--- src/rtl/hex_keypad_entry_pkg.sv ---
// Shared types and constants for the hex keypad entry block.
// Holds the state encoding, default timing parameters and the key map.
package hex_keypad_entry_pkg;

  typedef enum logic [1:0] {
    ST_SCAN     = 2'd0,
    ST_DEBOUNCE = 2'd1,
    ST_PRESSED  = 2'd2,
    ST_RELEASE  = 2'd3
  } state_e;

  localparam int SCAN_DIV_DEF     = 100000;
  localparam int DEBOUNCE_CNT_DEF = 2000000;

  // Indexed by {row, col}.
  localparam logic [3:0] KEY_MAP [16] = '{
    4'h1, 4'h2, 4'h3, 4'hA,
    4'h4, 4'h5, 4'h6, 4'hB,
    4'h7, 4'h8, 4'h9, 4'hC,
    4'h0, 4'hF, 4'hE, 4'hD
  };

  // True when exactly one active-low column is asserted.
  function automatic logic one_cold(input logic [3:0] v);
    return (v == 4'b1110) || (v == 4'b1101) || (v == 4'b1011) || (v == 4'b0111);
  endfunction

endpackage

--- src/rtl/hex_keypad_entry_decode.sv ---
// Combinational key decoder: row index plus one-hot column to hex value.
// A column pattern that is not one-hot decodes as column 0.
module keypad_decode
  import hex_keypad_entry_pkg::*;
(
  input  logic [1:0] row_idx_i,
  input  logic [3:0] col_onehot_i,
  output logic [3:0] key_o
);

  logic [1:0] col_idx;

  always_comb begin
    col_idx = 2'd0;
    case (col_onehot_i)
      4'b0010: col_idx = 2'd1;
      4'b0100: col_idx = 2'd2;
      4'b1000: col_idx = 2'd3;
      default: col_idx = 2'd0;
    endcase
    key_o = KEY_MAP[{row_idx_i, col_idx}];
  end

endmodule

--- src/rtl/hex_keypad_entry.sv ---
// Scans a 4x4 active-low keypad, debounces presses and releases, and shifts
// accepted hex digits into an 8-digit entry register.
//
// state       | meaning
// ST_SCAN     | rotate rows, sample columns in last cycle of each row slot
// ST_DEBOUNCE | row held, captured column pattern must stay stable
// ST_PRESSED  | single cycle: key accepted, key_valid pulses
// ST_RELEASE  | row held until all columns stay high long enough
module hex_keypad_entry
  import hex_keypad_entry_pkg::*;
#(
  parameter int SCAN_DIV     = SCAN_DIV_DEF,
  parameter int DEBOUNCE_CNT = DEBOUNCE_CNT_DEF
) (
  input  logic        clk,
  input  logic        rst,
  input  logic [3:0]  col_in,
  input  logic        clear,
  output logic [3:0]  row_out,
  output logic [31:0] data_out,
  output logic [3:0]  digit_count,
  output logic        key_valid,
  output logic [3:0]  key_code
);

  localparam int SCAN_W = (SCAN_DIV > 1) ? $clog2(SCAN_DIV) : 1;
  localparam int DEB_W  = (DEBOUNCE_CNT > 1) ? $clog2(DEBOUNCE_CNT) : 1;
  localparam logic [SCAN_W-1:0] SCAN_LOAD = SCAN_W'(SCAN_DIV - 1);
  localparam logic [DEB_W-1:0]  DEB_LOAD  = DEB_W'(DEBOUNCE_CNT - 1);

  logic [3:0]        col_meta_q, col_s_q;
  state_e            state_q, state_d;
  logic [1:0]        row_q, row_d;
  logic [SCAN_W-1:0] scan_cnt_q, scan_cnt_d;
  logic [DEB_W-1:0]  deb_cnt_q, deb_cnt_d;
  logic [3:0]        cap_col_q, cap_col_d;
  logic [31:0]       data_q, data_d;
  logic [3:0]        count_q, count_d;
  logic [3:0]        key_code_q, key_code_d;
  logic [3:0]        key_dec;
  logic              accept;

  keypad_decode u_decode (
    .row_idx_i    (row_q),
    .col_onehot_i (~cap_col_q),
    .key_o        (key_dec)
  );

  always_ff @(posedge clk) begin
    if (rst) begin
      col_meta_q <= 4'hF;
      col_s_q    <= 4'hF;
      state_q    <= ST_SCAN;
      row_q      <= 2'd0;
      scan_cnt_q <= SCAN_LOAD;
      deb_cnt_q  <= DEB_LOAD;
      cap_col_q  <= 4'hF;
      data_q     <= '0;
      count_q    <= '0;
      key_code_q <= '0;
    end else begin
      col_meta_q <= col_in;
      col_s_q    <= col_meta_q;
      state_q    <= state_d;
      row_q      <= row_d;
      scan_cnt_q <= scan_cnt_d;
      deb_cnt_q  <= deb_cnt_d;
      cap_col_q  <= cap_col_d;
      data_q     <= data_d;
      count_q    <= count_d;
      key_code_q <= key_code_d;
    end
  end

  always_comb begin
    state_d    = state_q;
    row_d      = row_q;
    scan_cnt_d = scan_cnt_q;
    deb_cnt_d  = deb_cnt_q;
    cap_col_d  = cap_col_q;
    data_d     = data_q;
    count_d    = count_q;
    key_code_d = key_code_q;
    accept     = 1'b0;

    case (state_q)
      ST_SCAN: begin
        if (scan_cnt_q == '0) begin
          if (one_cold(col_s_q)) begin
            cap_col_d = col_s_q;
            deb_cnt_d = DEB_LOAD;
            state_d   = ST_DEBOUNCE;
          end else begin
            row_d      = row_q + 2'd1;
            scan_cnt_d = SCAN_LOAD;
          end
        end else begin
          scan_cnt_d = scan_cnt_q - 1'b1;
        end
      end
      ST_DEBOUNCE: begin
        if (col_s_q != cap_col_q) begin
          state_d    = ST_SCAN;
          row_d      = row_q + 2'd1;
          scan_cnt_d = SCAN_LOAD;
        end else if (deb_cnt_q == '0) begin
          state_d = ST_PRESSED;
          accept  = 1'b1;
        end else begin
          deb_cnt_d = deb_cnt_q - 1'b1;
        end
      end
      ST_PRESSED: begin
        state_d   = ST_RELEASE;
        deb_cnt_d = DEB_LOAD;
      end
      ST_RELEASE: begin
        if (col_s_q != 4'hF) begin
          deb_cnt_d = DEB_LOAD;
        end else if (deb_cnt_q == '0) begin
          state_d    = ST_SCAN;
          row_d      = row_q + 2'd1;
          scan_cnt_d = SCAN_LOAD;
        end else begin
          deb_cnt_d = deb_cnt_q - 1'b1;
        end
      end
      default: state_d = ST_SCAN;
    endcase

    // Registering on entry makes the new digit visible during the PRESSED cycle.
    if (accept) begin
      key_code_d = key_dec;
      data_d     = {data_q[27:0], key_dec};
      count_d    = (count_q == 4'd8) ? 4'd8 : count_q + 4'd1;
    end
    if (clear) begin
      data_d  = '0;
      count_d = '0;
    end
  end

  assign row_out     = ~(4'b0001 << row_q);
  assign data_out    = data_q;
  assign digit_count = count_q;
  assign key_valid   = (state_q == ST_PRESSED);
  assign key_code    = key_code_q;

endmodule

--- config.mk ---
export PLATFORM = asap7
export DESIGN_NAME = hex_keypad_entry
export DESIGN_NICKNAME = d
export VERILOG_FILES = /design/src/rtl/hex_keypad_entry_pkg.sv /design/src/rtl/hex_keypad_entry_decode.sv /design/src/rtl/hex_keypad_entry.sv
export SDC_FILE = /design/constraint.sdc
export NUM_CORES = 1
export LEC_CHECK = 0
export BUFFER_PORTS_ARGS = -buffer_cell BUFx2_ASAP7_75t_R
export CAP_MARGIN = 30
export CELL_PAD_IN_SITES_DETAIL_PLACEMENT = 1
export CELL_PAD_IN_SITES_GLOBAL_PLACEMENT = 2
export CORE_UTILIZATION = 35
export CORNER = TC
export CTS_CLUSTER_DIAMETER = 40
export CTS_CLUSTER_SIZE = 8
export DETAILED_ROUTE_END_ITERATION = 7
export PLACE_DENSITY = 0.75
export SYNTH_ARGS = -nofsm -noshare
export SYNTH_HDL_FRONTEND = slang
export SYNTH_SLANG_ARGS = --single-unit
export TNS_END_PERCENT = 50
--- constraint.sdc ---
# times in ps, capacitances in fF
create_clock -name clk -period 370 [get_ports clk]
set_clock_uncertainty 5 [all_clocks]
set_input_delay 74 -clock clk [delete_from_list [all_inputs] [get_ports clk]]
set_output_delay 74 -clock clk [all_outputs]
set_load 5 [all_outputs]
Yosys cells after proc, flatten, opt, wreduce, memory -nomap -nowiden --
Memories as Yosys holds them, arrays and structs flattened. Index checks and enable logic that the tools add are counted.
Cells by class: $add $sub $neg 4, magnitude comparators 1, eq/ne operators 22, shifts and indexed selects 1, muxes and demuxes 32, bitwise operators 3, reduce and logical (&&, ||, !) cells 13
Operators with widths (number):
- 21-bit two-way mux | 5
- 17-bit two-way mux | 5
- 21-bit one-hot mux with 4 select lines | 1
- 17-bit one-hot mux with 3 select lines | 1
- 2-bit two-way mux | 11
- 21-bit zero test | 1
- 21-bit by 1-bit subtractor with 21-bit output, second input constant | 1
- 4-bit equality test, second input constant | 5
- 17-bit zero test | 1
- 17-bit by 1-bit subtractor with 17-bit output, second input constant | 1
- 2-bit != test, second input constant | 7
- 4-bit two-way mux | 3
- 2-bit one-hot mux with 3 select lines | 2
- 5-bit AND reduction | 2
- 4-bit by 3-bit equality test with 1-bit output, second input constant | 2
- 4-bit NOT | 2
- 2-bit one-hot mux with 4 select lines | 1
- 3-bit != test, second input constant | 2
- 3-bit AND reduction | 2
- 6-bit AND reduction | 1
- 5-bit greater-or-equal comparator, second input constant | 1
- 4-bit NOT with 5-bit output | 1
- 4-bit by 1-bit adder with 4-bit output, second input constant | 1
- 2-bit equality test, second input constant | 2
- 11 further kinds | 15
Word-level totals: flip-flop bits (word level) 94, bits in read-only memories 64, input port bits 7, output and inout bits 45, logic and storage cells 87, memories 1
Memory list:
- (no name shown) | words 16, bits a word 4, rd ports 1, clocked after memory_dff 0, write ports 0, RTL line hex_keypad_entry_decode.sv:21 | key_o = KEY_MAP[{row_idx_i, col_idx}];

Logic depth before layout (Yosys ltp) --
Gate-level depths: netlist of run 1.
word-level depth 7, mapped depth 9, mapped depth without buffers 6

Modules after synthesis --
From an unflattened synthesis of run 1, not the netlist that was laid out.
Unflattened totals: cell total of the unflattened synthesis 583, area total of the unflattened synthesis 72.827 um^2
Modules (own cells, without submodules):
- hex_keypad_entry | times used 1, cells an instance 544, area an instance 69.138 um^2, sequential area each 27.410 um^2
- keypad_decode | times used 1, cells an instance 39, area an instance 3.689 um^2, sequential area each 0.000 um^2

Least setup slack after synthesis of run 1 --
OpenSTA, ideal clock, no wires.
kind register -> register, start register scan_cnt_q[1], end register deb_cnt_q[3], setup time 20.3 ps, data arrival time 311.9 ps, required time 344.7 ps, setup slack 32.8 ps, cell stages (with the launch flop) 9, buffers on the path 2, clock period less this slack 337.2 ps, cell sequence DFFHQNx1 -> AND5x2 -> AND3x1 -> BUFx6f -> AND3x1 -> AO21x2 -> BUFx6f -> AO21x1 -> AO221x2
Between the ends: word-level cells in the longest chain between the ends 3
Ends and longest elaborated chain:
- start: declaration | RTL line hex_keypad_entry.sv:34 | logic [SCAN_W-1:0] scan_cnt_q, scan_cnt_d;
- start signal: assignment | RTL line hex_keypad_entry.sv:66 | scan_cnt_q <= scan_cnt_d;
- 17-bit zero test | RTL line hex_keypad_entry.sv:88 | if (scan_cnt_q == '0) begin
- 2-bit != test (no line)
- 3-bit AND reduction (no line)
- end signal: assignment | RTL line hex_keypad_entry.sv:67 | deb_cnt_q <= deb_cnt_d;
- end: declaration | RTL line hex_keypad_entry.sv:35 | logic [DEB_W-1:0] deb_cnt_q, deb_cnt_d;
Every way passes these cells. A chain may end at the register's enable or synchronous reset.

Worst setup path in the final report of run 1 --
start register scan_cnt_q[2], end register scan_cnt_q[3]
Between the ends: word-level cells in the longest chain between the ends 3, elaborated cells on any way between the ends 6, those cells by class add/sub (1); eq/ne (1); mux (2); reduce/logical (2)
Ends and longest elaborated chain (RTL line):
- 17-bit by 1-bit subtractor with 17-bit output / 17-bit zero test (equally long branches) | hex_keypad_entry.sv:98, hex_keypad_entry.sv:88
- 17-bit two-way mux / 3-bit != test (equally long branches)
- 17-bit one-hot mux with 3 select lines / 5-bit AND reduction (equally long branches)
Parallel ways exist; a longest one is shown, timed or not.

==> impl_metrics.yaml, run 1 <==
placed_design:
  io_buffers: 51
  place_area_sq_um: 80.0
  hpwl_mm: 1.21
  dp_cells: 723
  gp_congestion: 0.525
drt:
  m2_length_um: 668
  num_vias: 5425
  wl_m4_um: 89
  vias_per_cell: 7.34
  wl_mm: 1.65
  routed.top_layer: "M5"
  drc_errors: 0
  ant_nets: 0
  drt_iter0_markers: 119
  wl_m3_um: 850
  drt_pass1_iterations: 3
  wl_per_cell_um: 2.23
cells_and_area:
  final_cells: 739
  final_layout_size_suffix_gt1_share_pct: 35.2
  fin_area_sq_um: 82.6
  finalCoreUtilization_pct: 39.9
  nets: 635
  diodes: 0
  area_growth_pct: 12.0
critical_path:
  critPathMaxFanout: 13
  crit_required_ps: 431
  critPathSlowestCell: "OR5x2"
  critPathKind: "reg -> reg"
  critPathBufInv: 0
  critPathLaunch: "scan_cnt_q[2]$_SDFFE_PP1P_"
  r2r_end: "scan_cnt_q[3]$_SDFFE_PP1P_"
  crit_cells: 6
  path_cells: "AND5x2, NAND3x2, OR5x2, OR2x6, OA211x2, OA33x2"
  cp_top_family: "simple AND/OR/NAND/NOR gates"
  r2r_cells: 6
  r2r_slack_ps: 13
  crit_path_max_incr_delay_ps: 72
  crit_path_end_kind: "flip-flop"
  reg2reg_from: "scan_cnt_q[2]$_SDFFE_PP1P_"
  arrival_ps: 418
  cp-endpoint: "scan_cnt_q[3]$_SDFFE_PP1P_"
  startpoint_type: "flip-flop"
pwr:
  p_leak_nw: 80.6
  switching_share_pct: 32.8
  peakVddDrop_uv: 2630
  p_int_mw: 0.451
  pwr-share-comb_pct: 21.4
  power_switching_mw: 0.220
  seqPwrFrac_pct: 48.1
  power_density_mw_per_mm2: 8110
  clkPwrFrac_pct: 30.5
clock_tree:
  clk_latency_ps: 69
  numCtsBuffers: 9
  post_cts_resized: 0
  cts.path.max_buffers: 2
  cts_setup_buffers: 0
  clock_sinks: 94
  ctsRootBufferMaster: "BUFx4"
  clk_pin_slew_ps: 31
  cts_hold_buf: 0
  cts_tree: "done"
  h-tree-depth: 3
timing:
  max_freq_mhz: 2800
  rsz0062_at_grt: "no"
  slew_headroom_pct: 63.9
  timing.final.crit_share_pct: 96.5
  hold-worst-slack_ps: 19.0
  worstMarginPinSlew_ps: 115
  min_period_ps: 357
  drv_slew: 0
  setup_violations: 0
  setup_tns_ps: 0
  hold_viol: 0
die:
  die_h_um: 16.5
  initial_utilization_pct: 35.6
  core_sq_um: 207
  row_count: 53
  io_pins: 52
  die_w_um: 16.5
  fp.dieArea_sq_um: 273
synthesis:
  synth_area_leaders: "DFFHQNx1 37%, OA211x2 6.3%, OR3x1 5.9%, INVx1 4.7%, NAND2x1 4.1%"
  yosysTopAreaCellShare_pct: 37.1
  yosys_warnings: 1
  ys_seq_area_share_pct: 37.1
  synthFlopType: "DFFHQNx1"
  syn_area_per_cell_sq_um: 0.128
  ys_async_sr_fraction_pct: 0
  syn-instance-count: 577
  yosysMostFrequentCell: "DFFHQNx1"
  syn_area_sq_um: 73.8
  synth-seq-cells: 94
  synth_nets: 584
  yosys-top-cells-count: "94 x DFFHQNx1, 79 x INVx1, 50 x OR3x1, 40 x OA211x2, 35 x NAND2x1"
  synth.distinct_cells: 43
  yosysTopAreaCell: "DFFHQNx1"
run_status:
  status: "finished, final reports clean"
grt:
  grt_pass1_vias: 5362
  track_usage_pct: 7.55
  grt_pass1_wl_mm: 2.64
  grt_max_degree: 37
  grt_overflow: 0
hold_path:
  hold_path_startpoint: "col_in[3]"
  hold_path.class: "in -> reg"
flow_run:
  cap_viol_max_count: 0
[worst min path at each step]
| stage | end | slack, ps | depth (start not counted) |
|---|---|---|---|
| 2_1_floorplan | col_s_q[0]$_SDFF_PP1_ | 41 | 1 |
| 6_report | col_meta_q[3]$_SDFF_PP1_ | 19 | 2 |
| 5_1_grt | col_meta_q[1]$_SDFF_PP1_ | 14 | 2 |
| 4_1_cts | col_meta_q[3]$_SDFF_PP1_ | 16 | 2 |
| 3_3_place_gp | col_s_q[0]$_SDFF_PP1_ | 41 | 1 |
| 3_5_place_dp | col_s_q[3]$_SDFF_PP1_ | 42 | 1 |
[flip-flops by register name (all words and copies together) (netlist names)]
register / flops
row_q: 2
data_out: 32
key_code: 4
col_meta_q: 4
col_s_q: 4
scan_cnt_q: 17
deb_cnt_q: 21
digit_count: 4
state_q: 2
cap_col_q: 4
[final cells by class]
| cell class | count | area [sq um] |
|---|---|---|
| Clock inverter | 6 | 1.31 |
| Multi-Input combinational cell | 363 | 39.4 |
| Timing Repair Buffer | 81 | 6.58 |
| Fill cell | 1265 | 124 |
| Tap cell | 106 | 3.09 |
| Inverter | 79 | 3.46 |
| Clock buffer | 10 | 1.36 |
| Sequential cell | 94 | 27.4 |
[routing by layer]
layer / global-route usage (%) / vias up
M1: - / 2136
M2: 16.6 / 3047
M3: 16.3 / 195
M4: 2.21 / 47
M5: 1.31 / 0
M6: 0 / 0
M7: 0 / -
[power by group through the flow]
stage | clock (mW) | sequential [mW] | combinational, mW
floorplan | 0 | 0.331 | 0.126
CTS | 0.208 | 0.323 | 0.145
finish | 0.204 | 0.322 | 0.144
detailed placement | 0 | 0.336 | 0.144
global placement | 0 | 0.336 | 0.143
global route | 0.215 | 0.323 | 0.150
[placed cells by master, fill, tap and decap left out, types with 2 or more instances in the layout]
master         n
DFFHQNx1      94
INVx1         79
BUFx2         51
OR3x1         50
OA211x2       40
NAND2x1       35
AND3x1        33
AO21x1        29
BUFx3         26
AND2x2        24
AND4x1        21
OA21x2        18
AOI21x1       12
XNOR2x2       11
BUFx4          9
OR2x2          8
AND5x1         8
NOR2x1         8
AOI211x1       7
OAI21x1        7
OR5x1          6
AO31x2         6
OR4x1          6
NAND3x1        5
AO221x1        4
OA31x2         4
OA33x2         4
BUFx6f         4
NOR3x1         3
AO32x1         2
CKINVDCx5p33   2
[logic make-up (layout without fill, tap and decap cells)]
logic type / Yosys count / after routing / synth area share, %
xor+xnor: 11 / 11 / 2.39
buf+inv: 120 / 176 / 9.44
flops: 94 / 94 / 37.1
compound gates: 137 / 137 / 22.8
simple gates: 215 / 215 / 28.3
[per-stage QoR]
stage	total power, mW	setup WS [ps]
detailed placement	0.480	13.9
global placement	0.479	19.7
CTS	0.676	12.9
global route	0.689	1.44
floorplan	0.457	32.8
finish	0.670	13.0
(Power assumes the default switching activity.)
==> run 2: changes to the inputs <==
- CORE_UTILIZATION: 35 -> 39
- PLACE_DENSITY: 0.75 -> 0.82
==> impl_metrics.yaml, run 2 (synthesis gave the netlist of run 1 again) <==
clock_tree:
  clk_latency_ps: 69
  cts_tree: "done"
  ctsRootBufferMaster: "BUFx4"
  h-tree-depth: 3
  post_cts_resized: 0
  clk_pin_slew_ps: 33
  cts_setup_buffers: 0
  clock_sinks: 94
  numCtsBuffers: 9
  cts_hold_buf: 0
  cts.path.max_buffers: 2
critical_path:
  critPathSlowestCell: "DFFHQNx1"
  r2r_cells: 6
  r2r_end: "scan_cnt_q[1]$_SDFFE_PP1P_"
  crit_required_ps: 430
  startpoint_type: "flip-flop"
  arrival_ps: 415
  path_cells: "XNOR2x2, AO211x2, AO21x1, NOR2x1, OR5x1, OA211x2"
  crit_path_max_incr_delay_ps: 81
  reg2reg_from: "col_s_q[1]$_SDFF_PP1_"
  critPathMaxFanout: 10
  crit_path_end_kind: "flip-flop"
  critPathKind: "reg -> reg"
  r2r_slack_ps: 15
timing:
  drv_slew: 0
  slew_headroom_pct: 65.0
  timing.final.crit_share_pct: 95.9
  final_critical_path_setup_slack_ps: 15.3
  hold_viol: 0
  worstMarginPinSlew_ps: 112
  setup_tns_ps: 0
  setup_violations: 0
  min_period_ps: 355
  hold-worst-slack_ps: 16.3
  rsz0062_at_grt: "no"
  max_freq_mhz: 2820
placed_design:
  dp_slack_ps: 19.8
  hpwl_mm: 1.18
  io_buffers: 51
  dp_cells: 718
  gp_congestion: 0.538
  place_area_sq_um: 79.8
cells_and_area:
  fill_cells: 1168
  seqCellArea_sq_um: 27.4
  layout_common_cells: "94 x DFFHQNx1, 79 x INVx1, 51 x BUFx2"
  largest_reg_flops: 32
  diodes: 0
  nets: 636
  finalCoreUtilization_pct: 44.6
  area_growth_pct: 11.9
  fin_area_sq_um: 82.6
  layout_commonest_cell: "DFFHQNx1"
  final_cells: 734
  final_layout_size_suffix_gt1_share_pct: 35.3
  multi_input_area_sq_um: 39.4
pwr:
  pwr-share-comb_pct: 21.1
  total_power_mw: 0.679
  power_switching_mw: 0.225
  switching_share_pct: 33.2
  p_leak_nw: 80.8
  seqPwrFrac_pct: 47.6
  clkPwrFrac_pct: 31.4
  p_int_mw: 0.454
  power_density_mw_per_mm2: 8220
  peakVddDrop_uv: 3370
die:
  io_pins: 52
  row_count: 50
  initial_utilization_pct: 39.9
  core_sq_um: 185
  fp.dieArea_sq_um: 248
  die_w_um: 15.8
  die_h_um: 15.8
grt:
  grt_max_degree: 37
  grt_pass1_vias: 5327
  track_usage_pct: 8.19
  grt_overflow: 0
  grt_pass1_wl_mm: 2.66
drt:
  ant_nets: 0
  vias_per_cell: 7.45
  drc_errors: 0
  drt_iter0_markers: 151
  wl_per_cell_um: 2.22
  num_vias: 5471
  wl_mm: 1.63
  drt_pass1_iterations: 3
hold_path:
  worstHoldPathCells: 2
  hold_path_startpoint: "col_in[3]"
  hold_path.class: "in -> reg"
  whs_endpoint: "col_meta_q[3]$_SDFF_PP1_"
run_status:
  status: "finished, final reports clean"
flow_run:
  cap_viol_max_count: 0
[run 2: changes by cell type in the layout (fill, tap and decap cells not counted), sizes merged]
cell / change
BUF: +1
[run 2: area by class of cell]
type | instances | share of cell area [%]
clock buffer | 10 | 1.64
timing repair buffer | 82 | 8.00
inverter | 79 | 4.18
clock inverter | 6 | 1.75
tap | 100 | 3.53
sequential | 94 | 33.2
multi-input combinational | 363 | 47.7
[run 2: worst max path at each step]
stage	start	endpoint	slack [ps]	depth (start not counted)
after floorplan	scan_cnt_q[1]$_SDFFE_PP1P_	deb_cnt_q[3]$_SDFFE_PP1P_	33	8
after global placement	scan_cnt_q[2]$_SDFFE_PP1P_	scan_cnt_q[9]$_SDFFE_PP1P_	25	6
final	col_s_q[1]$_SDFF_PP1_	scan_cnt_q[1]$_SDFFE_PP1P_	15	6
after detailed placement	scan_cnt_q[2]$_SDFFE_PP1P_	scan_cnt_q[8]$_SDFFE_PP0P_	20	6
after global routing	col_s_q[2]$_SDFF_PP1_	scan_cnt_q[1]$_SDFFE_PP1P_	4	6
after CTS	col_s_q[1]$_SDFF_PP1_	scan_cnt_q[1]$_SDFFE_PP1P_	18	6
[run 2: critical path: cells and delay by family, from the launching register on]
family | cells | cell delay, ps
compound gates | 3 | 110
xor+xnor | 1 | 39
flops | 1 | 81
simple gates | 2 | 113
[run 2: per-layer routing]
layer	part of all wire [%]	track usage, %	routed length (um)	up-vias
M1	-	-	-	2138
M7	0	0	0	-
M6	0	0	0	0
M2	42	18.7	682	3088
M5	2.5	2.06	41	0
M4	4.9	1.74	80	44
M3	51	17.1	827	201
[run 2: power by group through the flow]
stage / logic [mW] / clock network [mW] / registers (mW)
final: 0.143 / 0.213 / 0.323
after global routing: 0.150 / 0.225 / 0.324
after CTS: 0.143 / 0.216 / 0.323
after detailed placement: 0.143 / 0 / 0.337
after global placement: 0.141 / 0 / 0.336
after floorplan: 0.126 / 0 / 0.331
==> run 3: changes to the inputs <==
- CORE_UTILIZATION: 39 -> 24
- PLACE_DENSITY: 0.82 -> 0.56
==> impl_metrics.yaml, run 3 (synthesis gave the netlist of run 1 again) <==
clock_tree:
  post_cts_resized: 0
  cts_setup_buffers: 0
  clk_pin_slew_ps: 34
  clk_latency_ps: 70
  clock_sinks: 94
  cts.path.max_buffers: 2
  cts_tree: "done"
  numCtsBuffers: 9
  cts_hold_buf: 0
  ctsRootBufferMaster: "BUFx4"
  h-tree-depth: 3
drt:
  vias_per_cell: 6.99
  drt_iter0_markers: 130
  ant_nets: 0
  wl_mm: 1.80
  wl_per_cell_um: 2.34
  num_vias: 5370
  drt_pass1_iterations: 4
  drc_errors: 0
timing:
  rsz0062_at_grt: "no"
  min_period_ps: 358
  worstMarginPinSlew_ps: 112
  max_freq_mhz: 2790
  final_critical_path_setup_slack_ps: 11.6
  drv_slew: 0
  slew_headroom_pct: 65.1
  setup_tns_ps: 0
  timing.final.crit_share_pct: 96.9
  setup_violations: 0
  hold-worst-slack_ps: 16.3
  hold_viol: 0
critical_path:
  startpoint_type: "flip-flop"
  arrival_ps: 421
  crit_required_ps: 433
  critPathSlowestCell: "DFFHQNx1"
  critPathKind: "reg -> reg"
  path_cells: "XNOR2x2, AO211x2, AO21x1, NOR2x1, OR5x1, OA211x2"
  crit_path_max_incr_delay_ps: 79
  critPathBufInv: 0
  crit_path_end_kind: "flip-flop"
  cp_top_family: "simple AND/OR/NAND/NOR gates"
  critPathMaxFanout: 10
die:
  core_sq_um: 302
  row_count: 64
  initial_utilization_pct: 24.4
  io_pins: 52
  die_w_um: 19.5
  fp.dieArea_sq_um: 382
  die_h_um: 19.5
grt:
  track_usage_pct: 5.73
  grt_max_degree: 35
  grt_pass1_wl_mm: 2.80
  grt_pass1_vias: 5155
  grt_overflow: 0
pwr:
  p_leak_nw: 82.2
  power_density_mw_per_mm2: 8220
  peakVddDrop_uv: 1880
cells_and_area:
  multi_input_area_sq_um: 39.4
  largest_reg_flops: 32
  layout_common_cells: "94 x DFFHQNx1, 79 x INVx1, 51 x BUFx2"
  final_layout_size_suffix_gt1_share_pct: 35.9
  area_growth_pct: 13.9
  seqCellArea_sq_um: 27.4
  nets: 642
  fill_cells: 1583
  layout_commonest_cell: "DFFHQNx1"
  diodes: 0
hold_path:
  hold_path.class: "in -> reg"
flow_run:
  cap_viol_max_count: 0
placed_design:
  hpwl_mm: 1.31
  io_buffers: 51
  dp_slack_ps: 16.2
  gp_congestion: 0.531
run_status:
  status: "finished, final reports clean"
run 3: stage by stage:
step | power, mW | instance area (sq um) | utilization [%] | std cells
6_report | 0.691 | 84.1 | 27.8 | 768
5_1_grt | 0.714 | 84.1 | 27.8 | 768
4_1_cts | 0.699 | 84.1 | 27.8 | 768
3_5_place_dp | 0.491 | 81.3 | 26.9 | 752
3_3_place_gp | 0.490 | 81.3 | 26.9 | 752
2_1_floorplan | 0.457 | 73.8 | - | 577
run 3: path summary, 6_finish.rpt:
| check | endpoint | cells past startpoint | startpoint | slack (ps) |
|---|---|---|---|---|
| max | scan_cnt_q[1]$_SDFFE_PP1P_ | 6 | col_s_q[2]$_SDFF_PP1_ | 12 |
| min reg2reg | col_s_q[0]$_SDFF_PP1_ | 1 | col_meta_q[0]$_SDFF_PP1_ | 36 |
| max reg2reg | scan_cnt_q[1]$_SDFFE_PP1P_ | 6 | col_s_q[2]$_SDFF_PP1_ | 12 |
| min | col_meta_q[3]$_SDFF_PP1_ | 2 | col_in[3] | 16 |
run 3: final cells by class:
cell class | instances | area share (%)
clock inverter | 6 | 1.72
sequential | 94 | 32.6
multi-input combinational | 363 | 46.9
clock buffer | 10 | 1.61
tap | 128 | 4.44
timing repair buffer | 88 | 8.62
inverter | 79 | 4.11
run 3: metal layers:
layer / share of wire (%) / track usage [%] / vias to the layer above / routed length (um)
M7: 0 / 0 / - / 0
M6: 0 / 0 / 0 / 0
M5: 2.1 / 1.19 / 0 / 37
M4: 3.7 / 1.38 / 43 / 67
M3: 51 / 11.9 / 138 / 917
M2: 43 / 13.2 / 3039 / 778
M1: - / - / 2150 / -
run 3: worst reg2reg max path: stages, from the launching register on:
cell	delay (ps)
DFFHQNx1	79
XNOR2x2	40
AO211x2	30
AO21x1	47
NOR2x1	63
OR5x1	58
OA211x2	36
run 3: where the power goes:
group	leakage, nW	internal, mW	switching, mW
registers	20.4	0.311	0.0113
clock network	2.84	0.0854	0.129
logic	58.9	0.0634	0.0904
